[src/rtl/writeback_stage.sv]
// writeback_stage: buffers MEM-stage results in a DEPTH-entry FIFO and retires them to the register file.
// Latency: 2 edges minimum (accepted at edge N, popped at N+1, reg_write_en high from N+1 to N+2).
// Backpressure: in_ready is registered (count < DEPTH); wb_hold only stalls pops and never reaches in_ready combinationally.
// Ports: clk, reset (async, active-low); in_valid/in_ready handshake with in_reg_write, in_dest, in_mem_to_reg,
//   in_alu_result, in_mem_data, in_ld_size, in_ld_signed, in_byte_off; wb_hold from the register file;
//   write_reg/write_data/reg_write_en register-file write port; chk_reg_1/chk_reg_2 -> hazard; wb_count retired writes.
module writeback_stage #(
   parameter int DEPTH = 2
) (
   input  logic        clk,
   input  logic        reset,
   input  logic        in_valid,
   output logic        in_ready,
   input  logic        in_reg_write,
   input  logic [4:0]  in_dest,
   input  logic        in_mem_to_reg,
   input  logic [31:0] in_alu_result,
   input  logic [31:0] in_mem_data,
   input  logic [1:0]  in_ld_size,
   input  logic        in_ld_signed,
   input  logic [1:0]  in_byte_off,
   input  logic        wb_hold,
   output logic [4:0]  write_reg,
   output logic [31:0] write_data,
   output logic        reg_write_en,
   input  logic [4:0]  chk_reg_1,
   input  logic [4:0]  chk_reg_2,
   output logic        hazard,
   output logic [31:0] wb_count
);

   localparam int AW = (DEPTH > 1) ? $clog2(DEPTH) : 1;
   localparam int CW = $clog2(DEPTH + 1);

   // FIFO storage; entries are tracked by r_vld so the hazard check can scan them directly
   logic [4:0]       r_dest [DEPTH];
   logic [31:0]      r_data [DEPTH];
   logic [DEPTH-1:0] r_vld;
   logic [AW-1:0]    r_rd_ptr;
   logic [AW-1:0]    r_wr_ptr;
   logic [CW-1:0]    r_count;
   logic             r_in_ready;

   // register-file write port
   logic             r_we;
   logic [4:0]       r_wreg;
   logic [31:0]      r_wdata;
   logic [31:0]      r_wb_count;

   logic             w_push;
   logic             w_pop;
   logic [CW-1:0]    w_next_count;
   logic [31:0]      w_load_data;
   logic             w_hazard;

   // Load alignment and extension. Only the final value is needed at pop time, so it is
   // computed once on entry and stored; the popped value is identical either way.
   function automatic logic [31:0] f_align(
      input logic        mem_to_reg,
      input logic [31:0] alu,
      input logic [31:0] mem,
      input logic [1:0]  size,
      input logic [1:0]  off,
      input logic        sgn
   );
      logic [15:0] half_v;
      logic [7:0]  byte_v;
      logic [31:0] res;
      half_v = off[1] ? mem[31:16] : mem[15:0];
      case (off)
         2'd0:    byte_v = mem[7:0];
         2'd1:    byte_v = mem[15:8];
         2'd2:    byte_v = mem[23:16];
         default: byte_v = mem[31:24];
      endcase
      if (!mem_to_reg) begin
         res = alu;
      end else begin
         case (size)
            2'b01:   res = {{16{sgn & half_v[15]}}, half_v};
            2'b10:   res = {{24{sgn & byte_v[7]}}, byte_v};
            default: res = mem;   // 00 word, 11 treated as word
         endcase
      end
      return res;
   endfunction

   function automatic logic [AW-1:0] f_inc(input logic [AW-1:0] p);
      return (p == AW'(DEPTH - 1)) ? '0 : p + AW'(1);
   endfunction

   assign w_load_data = f_align(in_mem_to_reg, in_alu_result, in_mem_data,
                                in_ld_size, in_byte_off, in_ld_signed);

   // Results that write nothing (no reg_write or x0) complete the handshake but are dropped here.
   assign w_push       = in_valid && r_in_ready && in_reg_write && (in_dest != 5'd0);
   assign w_pop        = !wb_hold && (r_count != '0);
   assign w_next_count = r_count + CW'(w_push) - CW'(w_pop);

   always_ff @(posedge clk or negedge reset) begin
      if (!reset) begin
         r_count    <= '0;
         r_rd_ptr   <= '0;
         r_wr_ptr   <= '0;
         r_vld      <= '0;
         r_in_ready <= 1'b0;
         r_we       <= 1'b0;
         r_wreg     <= 5'd0;
         r_wdata    <= 32'd0;
         r_wb_count <= 32'd0;
      end else begin
         r_count    <= w_next_count;
         // ready is derived from the post-edge occupancy, so a pop frees a slot for the next cycle only
         r_in_ready <= (w_next_count < CW'(DEPTH));
         if (w_push) begin
            r_wr_ptr        <= f_inc(r_wr_ptr);
            r_vld[r_wr_ptr] <= 1'b1;
         end
         // push and pop never target the same slot: a full FIFO cannot push
         if (w_pop) begin
            r_rd_ptr        <= f_inc(r_rd_ptr);
            r_vld[r_rd_ptr] <= 1'b0;
            r_we            <= 1'b1;
            r_wreg          <= r_dest[r_rd_ptr];
            r_wdata         <= r_data[r_rd_ptr];
            r_wb_count      <= r_wb_count + 32'd1;
         end else begin
            r_we <= 1'b0;
         end
      end
   end

   // payload storage needs no reset; r_vld qualifies every read of it
   always_ff @(posedge clk) begin
      if (w_push) begin
         r_dest[r_wr_ptr] <= in_dest;
         r_data[r_wr_ptr] <= w_load_data;
      end
   end

   // A register is still "in flight" while queued or while its write pulse is on the port.
   always_comb begin
      w_hazard = 1'b0;
      for (int i = 0; i < DEPTH; i++) begin
         if (r_vld[i] && (((chk_reg_1 != 5'd0) && (r_dest[i] == chk_reg_1)) ||
                          ((chk_reg_2 != 5'd0) && (r_dest[i] == chk_reg_2)))) begin
            w_hazard = 1'b1;
         end
      end
      if (r_we && (((chk_reg_1 != 5'd0) && (r_wreg == chk_reg_1)) ||
                   ((chk_reg_2 != 5'd0) && (r_wreg == chk_reg_2)))) begin
         w_hazard = 1'b1;
      end
   end

   assign in_ready     = r_in_ready;
   assign reg_write_en = r_we;
   assign write_reg    = r_wreg;
   assign write_data   = r_wdata;
   assign wb_count     = r_wb_count;
   assign hazard       = w_hazard;

endmodule

[config.mk]
export PLATFORM = asap7
export DESIGN_NAME = writeback_stage
export DESIGN_NICKNAME = d
export VERILOG_FILES = /design/src/rtl/writeback_stage.sv
export SDC_FILE = /design/constraint.sdc
export NUM_CORES = 1
export LEC_CHECK = 0
export BUFFER_PORTS_ARGS = -buffer_cell BUFx2_ASAP7_75t_R
export CORE_MARGIN = 1
export CORE_UTILIZATION = 50
export CORNER = WC
export CTS_CLUSTER_DIAMETER = 25
export DETAILED_ROUTE_END_ITERATION = 10
export PLACE_DENSITY_LB_ADDON = 0.05
export SYNTH_ARGS = -nofsm -noshare
export SYNTH_HDL_FRONTEND = slang
export SYNTH_SLANG_ARGS = --single-unit
[constraint.sdc]
# times in ps, capacitances in fF
create_clock -name clk -period 1308 [get_ports clk]
set_input_delay 130.8 -clock clk [delete_from_list [all_inputs] [get_ports clk]]
set_output_delay 130.8 -clock clk [all_outputs]
set_load 1 [all_outputs]
Word-level counts from Yosys, hierarchy flattened
Memories as Yosys holds them, arrays and structs flattened. A register that Yosys moved wholly into a read port is not among the register bits. Cells that the tools add are included.

Reduce and logical (&&, ||, !) cells: 26. Eq/ne operators: 10. Mux-type cells: 18. Bitwise logic cells: 5. Add/sub/neg operators: 5. Magnitude comparators: 5.

Operator list (number): 32-bit case mux with 2 select lines (1); 32-bit by 1-bit adder with 32-bit output, second input constant (1); 32-bit 2-to-1 mux (1); 5-bit equality test (6); 8-bit case mux with 3 select lines (1); 16-bit 2-to-1 mux (1); 1-bit logical AND (15); 5-bit nonzero test (3); 1-bit 2-to-1 mux (10); 2-bit by 1-bit equality test with 1-bit output, second input constant (2); 2-bit equality test, second input constant (2); 1-bit by 2-bit < comparator with 1-bit output, second input constant (2); 2-bit 2-to-1 mux (2); 1-bit zero test (3); 1-bit logical OR (3); 1-bit adder, second input constant (2); 2-bit by 1-bit adder with 2-bit output (1); 1-bit AND (2); 2-bit AND (1); 1-bit demux with 1-bit select (2); 1-bit >= comparator, second input constant (2); 2-bit zero test (1); 2-bit < comparator, second input constant (1); 2-bit NOT (1); 3 further kinds (3).

Logic and storage cells: 78. Memories: 2. Register bits after elaboration: 40. Bits of input ports: 90. Memory bits (writable): 74. Output and inout bits: 72.

Memories: r_data (words 2, width 32, rd ports 1, clocked after Yosys merged registers in 1, write ports 1, RTL line 37) `logic [31:0] r_data [DEPTH];`; r_dest (words 2, width 5, rd ports 3, clocked after Yosys merged registers in 1, write ports 1, RTL line 36) `logic [4:0] r_dest [DEPTH];`.

Logic depth before layout (Yosys ltp)
Gate-level depths: netlist (run 1).

Word-level depth: 8. Gate-level depth with buffers: 7. Depth with buffers taken out: 5.

Least setup slack after synthesis (run 1)
Ideal clock, no wire load.

Path kind: in2reg. Start point: input wb_hold. End point: register r_wb_count[27], in the netlist wb_count[27]. Arrival time: 484.7 ps. Slack: 785.9 ps. Buffers on the path: 2. Cell stages on the path: 7. Required time: 1270.6 ps. Library setup time: 37.4 ps. Cells stage by stage: AO21x1 BUFx2 OR4x2 OR4x2 BUFx6f OR4x1 AOI21x1.

Word-level cells in the longest chain between the ends: 2.

Ends and longest elaborated chain: from (decl) (RTL line 22) `input logic wb_hold,`; 1-bit zero test (RTL line 97) `assign w_pop = !wb_hold && (r_count != '0);`; 1-bit logical AND (RTL line 97); to (signal assigned) (RTL line 126) `r_wb_count <= r_wb_count + 32'd1;`; to (decl) (RTL line 48) `logic [31:0] r_wb_count;`.

No other way between the ends. A chain may end at the register's enable or synchronous reset.

Final worst setup path (run 1)
Start point: register r_in_ready, in the netlist in_ready. End point: memory r_data[0][9].

Word-level cells in the longest chain between the ends: 5.

Ends and longest elaborated chain: from (decl) (RTL line 42) `logic r_in_ready;`; from (signal assigned) (RTL line 114) `r_in_ready <= (w_next_count < CW'(DEPTH));`; 1-bit logical AND (3 in a row) (RTL line 96) `assign w_push = in_valid && r_in_ready && in_reg_write && (in_dest != 5'd0);`; 1-bit 2-to-1 mux (RTL line 135) `if (w_push) begin`; 1-bit 2-to-1 mux (implied by the code) (RTL line 137) `r_data[r_wr_ptr] <= w_load_data;`; to (decl) (RTL line 37).

No other way between the ends.

==> impl_metrics.json, run 1 <==
{
  "fillerInstances": 1417,
  "insertion_delay_ps": 127,
  "io_pins": 162,
  "largest_reg_flops": 64,
  "min_period_ps": 676,
  "hpwl_detailed_mm": 1.95,
  "final_max_slew_viol_count": 0,
  "grt_usage_pct": 10.1,
  "post-route-drc-count": 0,
  "cp_data_arrival_time_ps": 769,
  "final_core_utilization_pct": 59.3,
  "cts_hold_repair.buffers": 0,
  "grt_pass1_wl_mm": 4.21,
  "drt.antenna.violating_nets": 0,
  "fin_cells": 1265,
  "cts_htree_levels": 4,
  "initial_core_util_pct": 50.7,
  "rsz_0062_raised_after_global_routing": "false",
  "finClkSkew_ps": 10.4,
  "crit_path_max_fanout": 45,
  "post_synth_instance_area_um2": 125,
  "synth.ff_latch_count": 151,
  "setup_violations": 0,
  "post-cts-setup-buffers": 0,
  "fin_tns_setup_ps": 0,
  "irDropWorstVdd_mv": 1.57,
  "worst-r2r-cell-count": 7,
  "seq_area_frac_synth_pct": 40.5,
  "synthToLayoutAreaGrowth_pct": 16.9,
  "cts_made_buffers": 17,
  "first_global_vias": 8192,
  "rows": 58,
  "final_antenna_diode_count": 0,
  "drt_iter0_markers": 287,
  "routed_wire_length_per_instance_um": 2.13,
  "max_slew.worst_pin.slew_ps": 278,
  "number_of_standard_cells_after_synthesis": 934,
  "die_area_um2": 318,
  "final_min_period_over_clock_period_pct": 51.7,
  "worst_setup_path_start_kind": "flip-flop",
  "crit_path_end_kind": "flip-flop",
  "via_per_inst": 7.13,
  "cts.sink_count": 151,
  "timing.slew.headroom_pct": 13.1,
  "setup_ws_ps": 632,
  "cts_tree": "done",
  "drive_above_1_share_pct": 35.9,
  "maximum_number_of_pins_on_one_net_before_global_route_repair": 78,
  "maxClockFrequency_mhz": 1480,
  "required_ps": 1401,
  "place_congestion": 0.544,
  "final_net_count": 1226,
  "top_register": "r_data",
  "post_cts_resized": 0,
  "clock_tree.root_cell": "BUFx4_ASAP7_75t_R",
  "total_leakage_power_nw": 1410,
  "class_of_the_most_critical_setup_path": "reg2reg",
  "status": "finished, final reports clean",
  "pre_cts_ws_ps": 564,
  "clk_pin_slew_ps": 29,
  "cts-root-to-sink-buffers": 2,
  "hold_path_class": "in2async",
  "yosysWarnings": 1,
  "power_density_nw_per_um2": 3670,
  "core_region_area_um2": 247,
  "final_hold_viols": 0,
  "detail_route.first_pass.iterations": 4,
  "detailroute.via_count": 9015,
  "portBuffers": 161,
  "max_cap_viols": 0,
  "place.detailed.instances": 1233,
  "fin_worst_hold_slack_ps": 33.5,
  "netlist-cell-type-count": 31,
  "finalWirelength_mm": 2.69,
  "postSynthAreaPerCell_um2": 0.134,
  "dieWidth_um": 17.8,
  "floorplan.die.height_um": 17.8,
  "gr-total-overflow": 0
}
-- report_power, final --
part,switching (mW),internal [mW],leakage (nW)
logic,0.0984,0.118,899
clock network,0.0508,0.0497,103
registers,0.0332,0.186,412
total,0.182,0.353,1410
-- Yosys cell counts --
library cell	instances	area share, %
XOR2x2_ASAP7_75t_R	31	4.0
DFFASRHQNx1_ASAP7_75t_R	77	23
AND3x1_ASAP7_75t_R	22	1.5
AND2x2_ASAP7_75t_R	57	4.0
OA22x2_ASAP7_75t_R	8	0.93
OA21x2_ASAP7_75t_R	7	0.57
NAND2x1_ASAP7_75t_R	61	4.3
AO221x1_ASAP7_75t_R	7	0.81
BUFx2_ASAP7_75t_R	61	3.5
BUFx3_ASAP7_75t_R	1	0.070
AO21x1_ASAP7_75t_R	129	9.0
OR3x1_ASAP7_75t_R	24	1.7
OA211x2_ASAP7_75t_R	74	6.9
AOI22x1_ASAP7_75t_R	2	0.23
NOR2x1_ASAP7_75t_R	15	1.0
OAI22x1_ASAP7_75t_R	32	3.7
DFFHQNx1_ASAP7_75t_R	74	17
INVx1_ASAP7_75t_R	122	4.3
OR2x2_ASAP7_75t_R	3	0.21
OR4x1_ASAP7_75t_R	6	0.49
BUFx6f_ASAP7_75t_R	1	0.12
XNOR2x1_ASAP7_75t_R	6	0.84
OR5x2_ASAP7_75t_R	2	0.21
OR4x2_ASAP7_75t_R	4	0.37
AOI21x1_ASAP7_75t_R	15	1.4
XNOR2x2_ASAP7_75t_R	22	2.8
TIEHIx1_ASAP7_75t_R	1	0.035
OR5x1_ASAP7_75t_R	5	0.47
OAI21x1_ASAP7_75t_R	57	5.3
AND4x1_ASAP7_75t_R	7	0.57
AOI221x1_ASAP7_75t_R	1	0.16
-- critical path, cell delays in order, from the launching register on --
cell and delay (ps):
DFFASRHQNx1_ASAP7_75t_R 87, INVx1_ASAP7_75t_R 26, AND4x1_ASAP7_75t_R 48, BUFx2_ASAP7_75t_R 123
AND2x2_ASAP7_75t_R 135, BUFx2_ASAP7_75t_R 130, OAI21x1_ASAP7_75t_R 43, OAI22x1_ASAP7_75t_R 29
-- metal layers --
layer | routed length (um) | track usage, %
M2 | 1080 | 24.3
M3 | 1300 | 19.7
M4 | 240 | 3.36
M5 | 74 | 2.40
M6 | 0 | 0
M7 | 0 | 0
-- final timing paths --
| check | startpoint | endpoint | slack, ps |
|---|---|---|---|
| hold reg to reg | r_data[1][14] | r_data[1][14] | 77 |
| setup reg to reg | in_ready | r_data[0][9] | 632 |
| min in group clk | in_dest[0] | r_dest[0][0] | 40 |
| setup / recovery | in_ready | r_data[0][9] | 632 |
| hold / removal | reset | write_data[24] | 33 |
| max in group asynchronous | reset | write_data[7] | 1072 |
-- cells in the final DEF (no fill, tap or decap), types with 2 or more instances in the layout --
cell	synthesis	layout
INVx6_ASAP7_75t_R	0	5
AND2x2_ASAP7_75t_R	57	57
OR4x2_ASAP7_75t_R	4	4
OA22x2_ASAP7_75t_R	8	8
BUFx10_ASAP7_75t_R	0	16
OR4x1_ASAP7_75t_R	6	6
NAND2x1_ASAP7_75t_R	61	61
TIEHIx1_ASAP7_75t_R	1	77
AND4x1_ASAP7_75t_R	7	7
XOR2x2_ASAP7_75t_R	31	31
OR5x1_ASAP7_75t_R	5	5
OR3x1_ASAP7_75t_R	24	24
OA211x2_ASAP7_75t_R	74	74
OAI21x1_ASAP7_75t_R	57	57
AOI22x1_ASAP7_75t_R	2	2
OR5x2_ASAP7_75t_R	2	2
BUFx2_ASAP7_75t_R	61	167
XNOR2x1_ASAP7_75t_R	6	6
NOR2x1_ASAP7_75t_R	15	15
CKINVDCx6p67_ASAP7_75t_R	0	4
BUFx4_ASAP7_75t_R	0	2
OAI22x1_ASAP7_75t_R	32	32
AOI21x1_ASAP7_75t_R	15	15
AO221x1_ASAP7_75t_R	7	7
AO21x1_ASAP7_75t_R	129	128
OR2x2_ASAP7_75t_R	3	3
INVx1_ASAP7_75t_R	122	121
AND3x1_ASAP7_75t_R	22	22
OA21x2_ASAP7_75t_R	7	7
XNOR2x2_ASAP7_75t_R	22	22
DFFHQNx1_ASAP7_75t_R	74	74
DFFASRHQNx1_ASAP7_75t_R	77	77
CKINVDCx8_ASAP7_75t_R	0	2
-- cells by family after synthesis --
kind of cell,count (synthesis),share of synthesized area [%]
other,1,0.0349
DFF,151,40.5
and+or+nand+nor,206,14.8
xor gates and xnor gates,59,7.62
buffers and inverters,185,7.99
AOI/OAI and AO/OA,332,29.0
-- through the flow --
step                      cell area (um^2)  power [mW]
after global placement                 140       0.439
after global routing                   146       0.557
after detailed placement               140       0.441
after floorplan                        129       0.396
after CTS                              146       0.540
final                                  146       0.537
-- layout make-up --
cell class	count	area [um^2]	area share [%]
well taps	116	3.38	2.31
multi-input cells	597	64.5	44.0
flip-flops and latches	151	50.8	34.7
inverters	122	5.35	3.65
clock buffers	17	3.37	2.30
tie cells	77	3.37	2.30
clock inverters	15	3.27	2.23
repair buffers	170	12.5	8.52
Power figures use the tool's default switching activity.
==> run 2: changes to the inputs <==
==> constraint.sdc (replaced) <==
# times in ps, capacitances in fF
create_clock -name clk -period 663 [get_ports clk]
set_input_delay 66.3 -clock clk [delete_from_list [all_inputs] [get_ports clk]]
set_output_delay 66.3 -clock clk [all_outputs]
set_load 1 [all_outputs]
==> run 2 against run 1 <==
Via count increased by 1.8%. Sequential power increased by 96%. Flip-flop and latch count is the same.
==> impl_metrics.json, run 2 (synthesized netlist as in run 1, its figures left out) <==
{
  "status": "finished, final reports clean",
  "max_cap_viols": 0,
  "min_period_ps": 554,
  "irDropWorstVdd_mv": 3.20,
  "first_global_vias": 8342,
  "maxClockFrequency_mhz": 1800,
  "crit_path_end_kind": "flip-flop",
  "synthToLayoutAreaGrowth_pct": 18.5,
  "detailroute.via_count": 9180,
  "worstSetupStartpoint": "wb_count[3]",
  "via_per_inst": 7.11,
  "grt_pass1_wl_mm": 4.25,
  "largest_reg_flops": 64,
  "finalWirelength_mm": 2.71,
  "final_hold_viols": 0,
  "max_stage_delay_ps": 110,
  "critical_path.slowest_cell": "OR4x2_ASAP7_75t_R",
  "rsz_0062_raised_after_global_routing": "false",
  "use_m4_pct": 3.37,
  "top_register": "r_data",
  "drive_above_1_share_pct": 37.3,
  "routed_wire_length_per_instance_um": 2.10,
  "cts-root-to-sink-buffers": 2,
  "cts_tree": "done",
  "final_max_slew_viol_count": 0,
  "place_congestion": 0.548,
  "power_report.internal_total_mw": 0.707,
  "max_slew.worst_pin.slew_ps": 263,
  "total_leakage_power_nw": 1450,
  "hold_path_class": "in2reg",
  "final_min_period_over_clock_period_pct": 83.6,
  "total_power_mw": 1.07,
  "setup_violations": 0,
  "drt.antenna.violating_nets": 0,
  "timing.critical_path.max_delay_family": "simple AND/OR/NAND/NOR gates",
  "grt_use_m3_pct": 19.7,
  "io_pins": 162,
  "power_density_nw_per_um2": 7180,
  "worst_setup_path_start_kind": "flip-flop",
  "maximum_number_of_pins_on_one_net_before_global_route_repair": 67,
  "worst-path-buf-inv": 0,
  "timing.slew.headroom_pct": 17.8,
  "core_region_area_um2": 247,
  "die_area_um2": 318,
  "mostFrequentLayoutCells": "BUFx2_ASAP7_75t_R (189), AO21x1_ASAP7_75t_R (128), INVx1_ASAP7_75t_R (121), DFFASRHQNx1_ASAP7_75t_R (77), TIEHIx1_ASAP7_75t_R (77)",
  "netSwitchingPower_mw": 0.358,
  "cts_htree_levels": 4,
  "share_comb_of_total_power_pct": 40.5,
  "busiest_layer": "M2",
  "cts.sink_count": 151,
  "grt_usage_pct": 10.3,
  "post-cts-setup-buffers": 0,
  "fin_tns_setup_ps": 0,
  "final_core_utilization_pct": 60.1,
  "floorplan.die.height_um": 17.8,
  "final_antenna_diode_count": 0,
  "grt.m2_usage_pct": 24.7,
  "rows": 58,
  "commonest_non_fill_non_tap_cell_in_the_layout": "BUFx2_ASAP7_75t_R",
  "hpwl_detailed_mm": 1.93,
  "insertion_delay_ps": 128,
  "class_of_the_most_critical_setup_path": "reg2reg",
  "final_net_count": 1252,
  "netSwitchingFraction_pct": 33.6,
  "cp_cell_sequence": "OR4x1 > OR4x2 > OR4x2 > OR4x2 > XNOR2x2",
  "dieWidth_um": 17.8,
  "clk_pin_slew_ps": 29,
  "finClkSkew_ps": 12.9,
  "initial_core_util_pct": 50.7,
  "critical-path-top-cell-by-count": "OR4x2_ASAP7_75t_R",
  "clock_tree.root_cell": "BUFx4_ASAP7_75t_R",
  "cts_hold_repair.buffers": 14,
  "required_ps": 755,
  "gr-total-overflow": 0,
  "power.sequential.fraction_pct": 40.5,
  "crit_path_max_fanout": 14,
  "clock_power_share_pct": 19.1,
  "detail_route.first_pass.iterations": 4,
  "cts_made_buffers": 17,
  "post_cts_resized": 0,
  "timing.rr.start": "wb_count[3]",
  "drt_iter0_markers": 295,
  "cp_data_arrival_time_ps": 646,
  "post-route-drc-count": 0,
  "portBuffers": 161,
  "hold_path_startpoint": "in_alu_result[24]"
}
## run 2: worst paths after layout
check	end	cells past startpoint	slack (ps)
worst max-delay path	wb_count[23]	5	109
worst min-delay path	r_data[1][24]	4	3
worst max register to register	wb_count[23]	5	109
worst min register to register	r_data[1][9]	1	77
max in group asynchronous	write_data[16]	4	483
min in group asynchronous	write_data[27]	3	11
## run 2: area by class of cell
class                           instances  area [um^2]
Clock buffer                           18         3.81
Timing Repair Buffer                  196         14.5
Tie cell                               77         3.37
Clock inverter                         14         2.74
Inverter                              122         5.35
Sequential cell                       151         50.8
Multi-Input combinational cell        597         64.5
Fill cell                            1410         98.5
Tap cell                              116         3.38
## run 2: worst min-delay path, stage by stage
cell and delay, ps:
BUFx2_ASAP7_75t_R 24, OAI22x1_ASAP7_75t_R 15, AO21x1_ASAP7_75t_R 33, OAI21x1_ASAP7_75t_R 17
## run 2: stage by stage
stage | setup slack [ps] | hold WS, ps | instances | instance area [um^2]
floorplan | 164 | 38.1 | 1010 | 129
global placement | 120 | 76.5 | 1237 | 140
detailed placement | 120 | 77.5 | 1237 | 140
CTS | 113 | 0.639 | 1283 | 148
global route | 97.0 | 0.188 | 1291 | 148
finish | 109 | 3.29 | 1291 | 148
## run 2: routing by layer
metal,vias up,routed length (um),share of wire [%]
M7,-,0,0
M6,0,0,0
M5,0,73,2.7
M4,89,243,9.0
M3,495,1290,48
M2,5032,1110,41
M1,3564,-,-
## run 2: power groups by stage
| stage | clock network [mW] | logic (mW) | registers (mW) |
|---|---|---|---|
| CTS | 0.205 | 0.433 | 0.432 |
| global placement | 0 | 0.428 | 0.437 |
| detailed placement | 0 | 0.431 | 0.438 |
| floorplan | 0 | 0.353 | 0.427 |
| finish | 0.203 | 0.431 | 0.432 |
| global route | 0.212 | 0.456 | 0.438 |
==> run 3: changes to the inputs <==
==> constraint.sdc (replaced) <==
# times in ps, capacitances in fF
create_clock -name clk -period 490 [get_ports clk]
set_input_delay 49 -clock clk [delete_from_list [all_inputs] [get_ports clk]]
set_output_delay 49 -clock clk [all_outputs]
set_load 1 [all_outputs]
==> run 3 against run 2 <==
The run now ends with negative setup slack unresolved. Cell count is 6.4% higher. Combinational power rose by 45%. Power rose by 41%. Sequential power up 33%. Core utilization up 3.0 points. Clock-buffer cell count rose by 3. Global-route usage rose by 0.39 points. Clock power is 51% higher. Flip-flop and latch count stayed put. Largest power group is now combinational logic. Highest routed layer unchanged.
==> impl_metrics.json, run 3 (synthesized netlist as in run 1, its figures left out) <==
{
  "status": "finished with violations",
  "violations": "negative setup slack",
  "first_global_vias": 8924,
  "pre_cts_ws_ps": 2.42,
  "worst_setup_path_start_kind": "flip-flop",
  "drt-m2-wl_mm": 1.13,
  "maxClockFrequency_mhz": 1980,
  "finalWirelength_mm": 2.77,
  "maximum_number_of_pins_on_one_net_before_global_route_repair": 78,
  "class_of_the_most_critical_setup_path": "reg2out",
  "finish.instance_area_um2": 156,
  "initial_core_util_pct": 50.7,
  "cts-root-to-sink-buffers": 2,
  "netSwitchingFraction_pct": 32.6,
  "rsz_0062_raised_after_global_routing": "true",
  "timing.rr.start": "wb_count[1]",
  "setup.worst_path.end": "hazard",
  "timing.slew.headroom_pct": 25.4,
  "max_cap_viols": 0,
  "route.m4.wl_um": 233,
  "min_period_ps": 504,
  "power.sequential.fraction_pct": 38.3,
  "timing.critical_path.max_delay_family": "flip-flops",
  "final_antenna_diode_count": 0,
  "m3_wirelength_mm": 1.32,
  "timing.critical_path.depth": 6,
  "drt_iter0_markers": 219,
  "commonest_non_fill_non_tap_cell_in_the_layout": "BUFx2_ASAP7_75t_R",
  "irDropWorstVdd_mv": 4.09,
  "crit_path_end_kind": "output port",
  "io_pins": 162,
  "die_area_um2": 318,
  "largest_reg_flops": 64,
  "core_region_area_um2": 247,
  "grt_pass1_wl_mm": 4.45,
  "total_leakage_power_nw": 1580,
  "fin_worst_hold_slack_ps": 3.80,
  "cts_htree_levels": 4,
  "final_max_slew_viol_count": 0,
  "dieWidth_um": 17.8,
  "fin_cells": 1373,
  "cts.sink_count": 151,
  "cts_made_buffers": 17,
  "final_min_period_over_clock_period_pct": 103,
  "drt.antenna.violating_nets": 0,
  "max_slew.worst_pin.slew_ps": 239,
  "hold_path_class": "in2async",
  "netSwitchingPower_mw": 0.490,
  "final_hold_viols": 0,
  "via_per_inst": 6.93,
  "clk_pin_slew_ps": 26,
  "detailroute.via_count": 9510,
  "cts_tree": "done",
  "post-route-drc-count": 0,
  "floorplan.die.height_um": 17.8,
  "place.detailed.instances": 1276,
  "setup.reg_to_reg.worst_slack_ps": 10,
  "crit_path_max_fanout": 3,
  "worst-path-buf-inv": 1,
  "detail_route.first_pass.iterations": 4,
  "worstSetupStartpoint": "write_reg[1]",
  "timing.rr.end": "wb_count[27]",
  "setup_violations": 1,
  "final_net_count": 1334,
  "place_congestion": 0.549,
  "clock_power_share_pct": 20.3,
  "portBuffers": 161,
  "max_stage_delay_ps": 110,
  "grt_usage_pct": 10.6,
  "cp_cell_sequence": "XOR2x2 > AND4x1 > AND3x1 > OA21x2 > OR3x1 > BUFx3",
  "worst-r2r-cell-count": 6,
  "cp_data_arrival_time_ps": 455,
  "top_register": "r_data",
  "finClkSkew_ps": 9.21,
  "placed_area_um2": 144,
  "hpwl_detailed_mm": 2.05,
  "power_report.internal_total_mw": 1.01,
  "insertion_delay_ps": 125,
  "mostFrequentLayoutCells": "BUFx2_ASAP7_75t_R (259), AO21x1_ASAP7_75t_R (128), INVx1_ASAP7_75t_R (121), DFFASRHQNx1_ASAP7_75t_R (77), TIEHIx1_ASAP7_75t_R (77)",
  "clock_tree.root_cell": "BUFx4_ASAP7_75t_R",
  "setup_ws_ps": -14.0,
  "fin_tns_setup_ps": -14.0,
  "share_comb_of_total_power_pct": 41.4,
  "rows": 58,
  "gr-total-overflow": 0,
  "required_ps": 441,
  "routed_wire_length_per_instance_um": 2.01,
  "synthToLayoutAreaGrowth_pct": 24.3,
  "power_density_nw_per_um2": 9660,
  "drive_above_1_share_pct": 41.4,
  "critical_path.slowest_cell": "DFFASRHQNx1_ASAP7_75t_R"
}
run 3: changes by cell type in the layout (fill, tap and decap cells not counted), moves of 2 or more:
cell,before,now
BUFx2_ASAP7_75t_R,189,259
BUFx6f_ASAP7_75t_R,2,8
BUFx3_ASAP7_75t_R,4,8
BUFx5_ASAP7_75t_R,0,3
INVx3_ASAP7_75t_R,3,0
INVx6_ASAP7_75t_R,4,1
BUFx24_ASAP7_75t_R,1,3
INVx5_ASAP7_75t_R,1,3
run 3: worst min-delay path by stage:
stage	cells after the start	startpoint	slack [ps]	endpoint
global placement	1	r_data[1][15]	77	r_data[1][15]
finish	4	reset	4	wb_count[15]
floorplan	0	reset	21	in_ready
global route	4	in_dest[3]	0.4	r_dest[1][3]
CTS	4	in_mem_data[11]	1	r_data[0][11]
detailed placement	1	r_data[1][9]	77	r_data[1][9]
run 3: cell type report:
| type | instances | area, um^2 |
|---|---|---|
| fill | 1417 | 91.2 |
| sequential | 151 | 50.8 |
| tap | 116 | 3.38 |
| tie | 77 | 3.37 |
| timing repair buffer | 278 | 21.1 |
| clock buffer | 21 | 4.80 |
| multi-input combinational | 597 | 64.5 |
| clock inverter | 11 | 2.49 |
| inverter | 122 | 5.35 |
run 3: power by group through the flow:
stage | registers, mW | clock network [mW] | logic [mW]
after floorplan | 0.578 | 0 | 0.478
final | 0.575 | 0.306 | 0.623
after CTS | 0.576 | 0.308 | 0.623
after global placement | 0.585 | 0 | 0.604
after global routing | 0.583 | 0.317 | 0.660
after detailed placement | 0.587 | 0 | 0.607
run 3: worst reg2reg max path, stage delays in order (launching register included):
cell,delay [ps]
DFFASRHQNx1_ASAP7_75t_R,93
OR4x1_ASAP7_75t_R,67
OR4x2_ASAP7_75t_R,76
OR4x2_ASAP7_75t_R,92
BUFx6f_ASAP7_75t_R,42
OR4x1_ASAP7_75t_R,58
AOI21x1_ASAP7_75t_R,19
run 3: timing repair:
action / in CTS / in global routing
pin swaps: 5 / 4
endpoints found under the hold margin: 116 / 0
endpoints found under the setup margin: 2 / 8
hold buffers: 53 / 0
setup buffers: 7 / 5
gates cloned: 0 / 0
run 3: metal layers:
| layer | vias up | share of wire (%) | GRT usage [%] |
|---|---|---|---|
| M2 | 5173 | 41 | 25.9 |
| M3 | 512 | 48 | 20.7 |
| M5 | 0 | 2.9 | 2.60 |
| M4 | 95 | 8.4 | 2.96 |
| M1 | 3730 | - | - |
| M7 | - | 0 | 0 |
| M6 | 0 | 0 | 0 |
run 3: metrics by stage:
stage          utilization (%)  power, mW
2_1_floorplan                -       1.06
5_1_grt                   63.1       1.56
3_5_place_dp              58.1       1.19
4_1_cts                   62.9       1.51
6_report                  63.1       1.50
3_3_place_gp              58.1       1.19
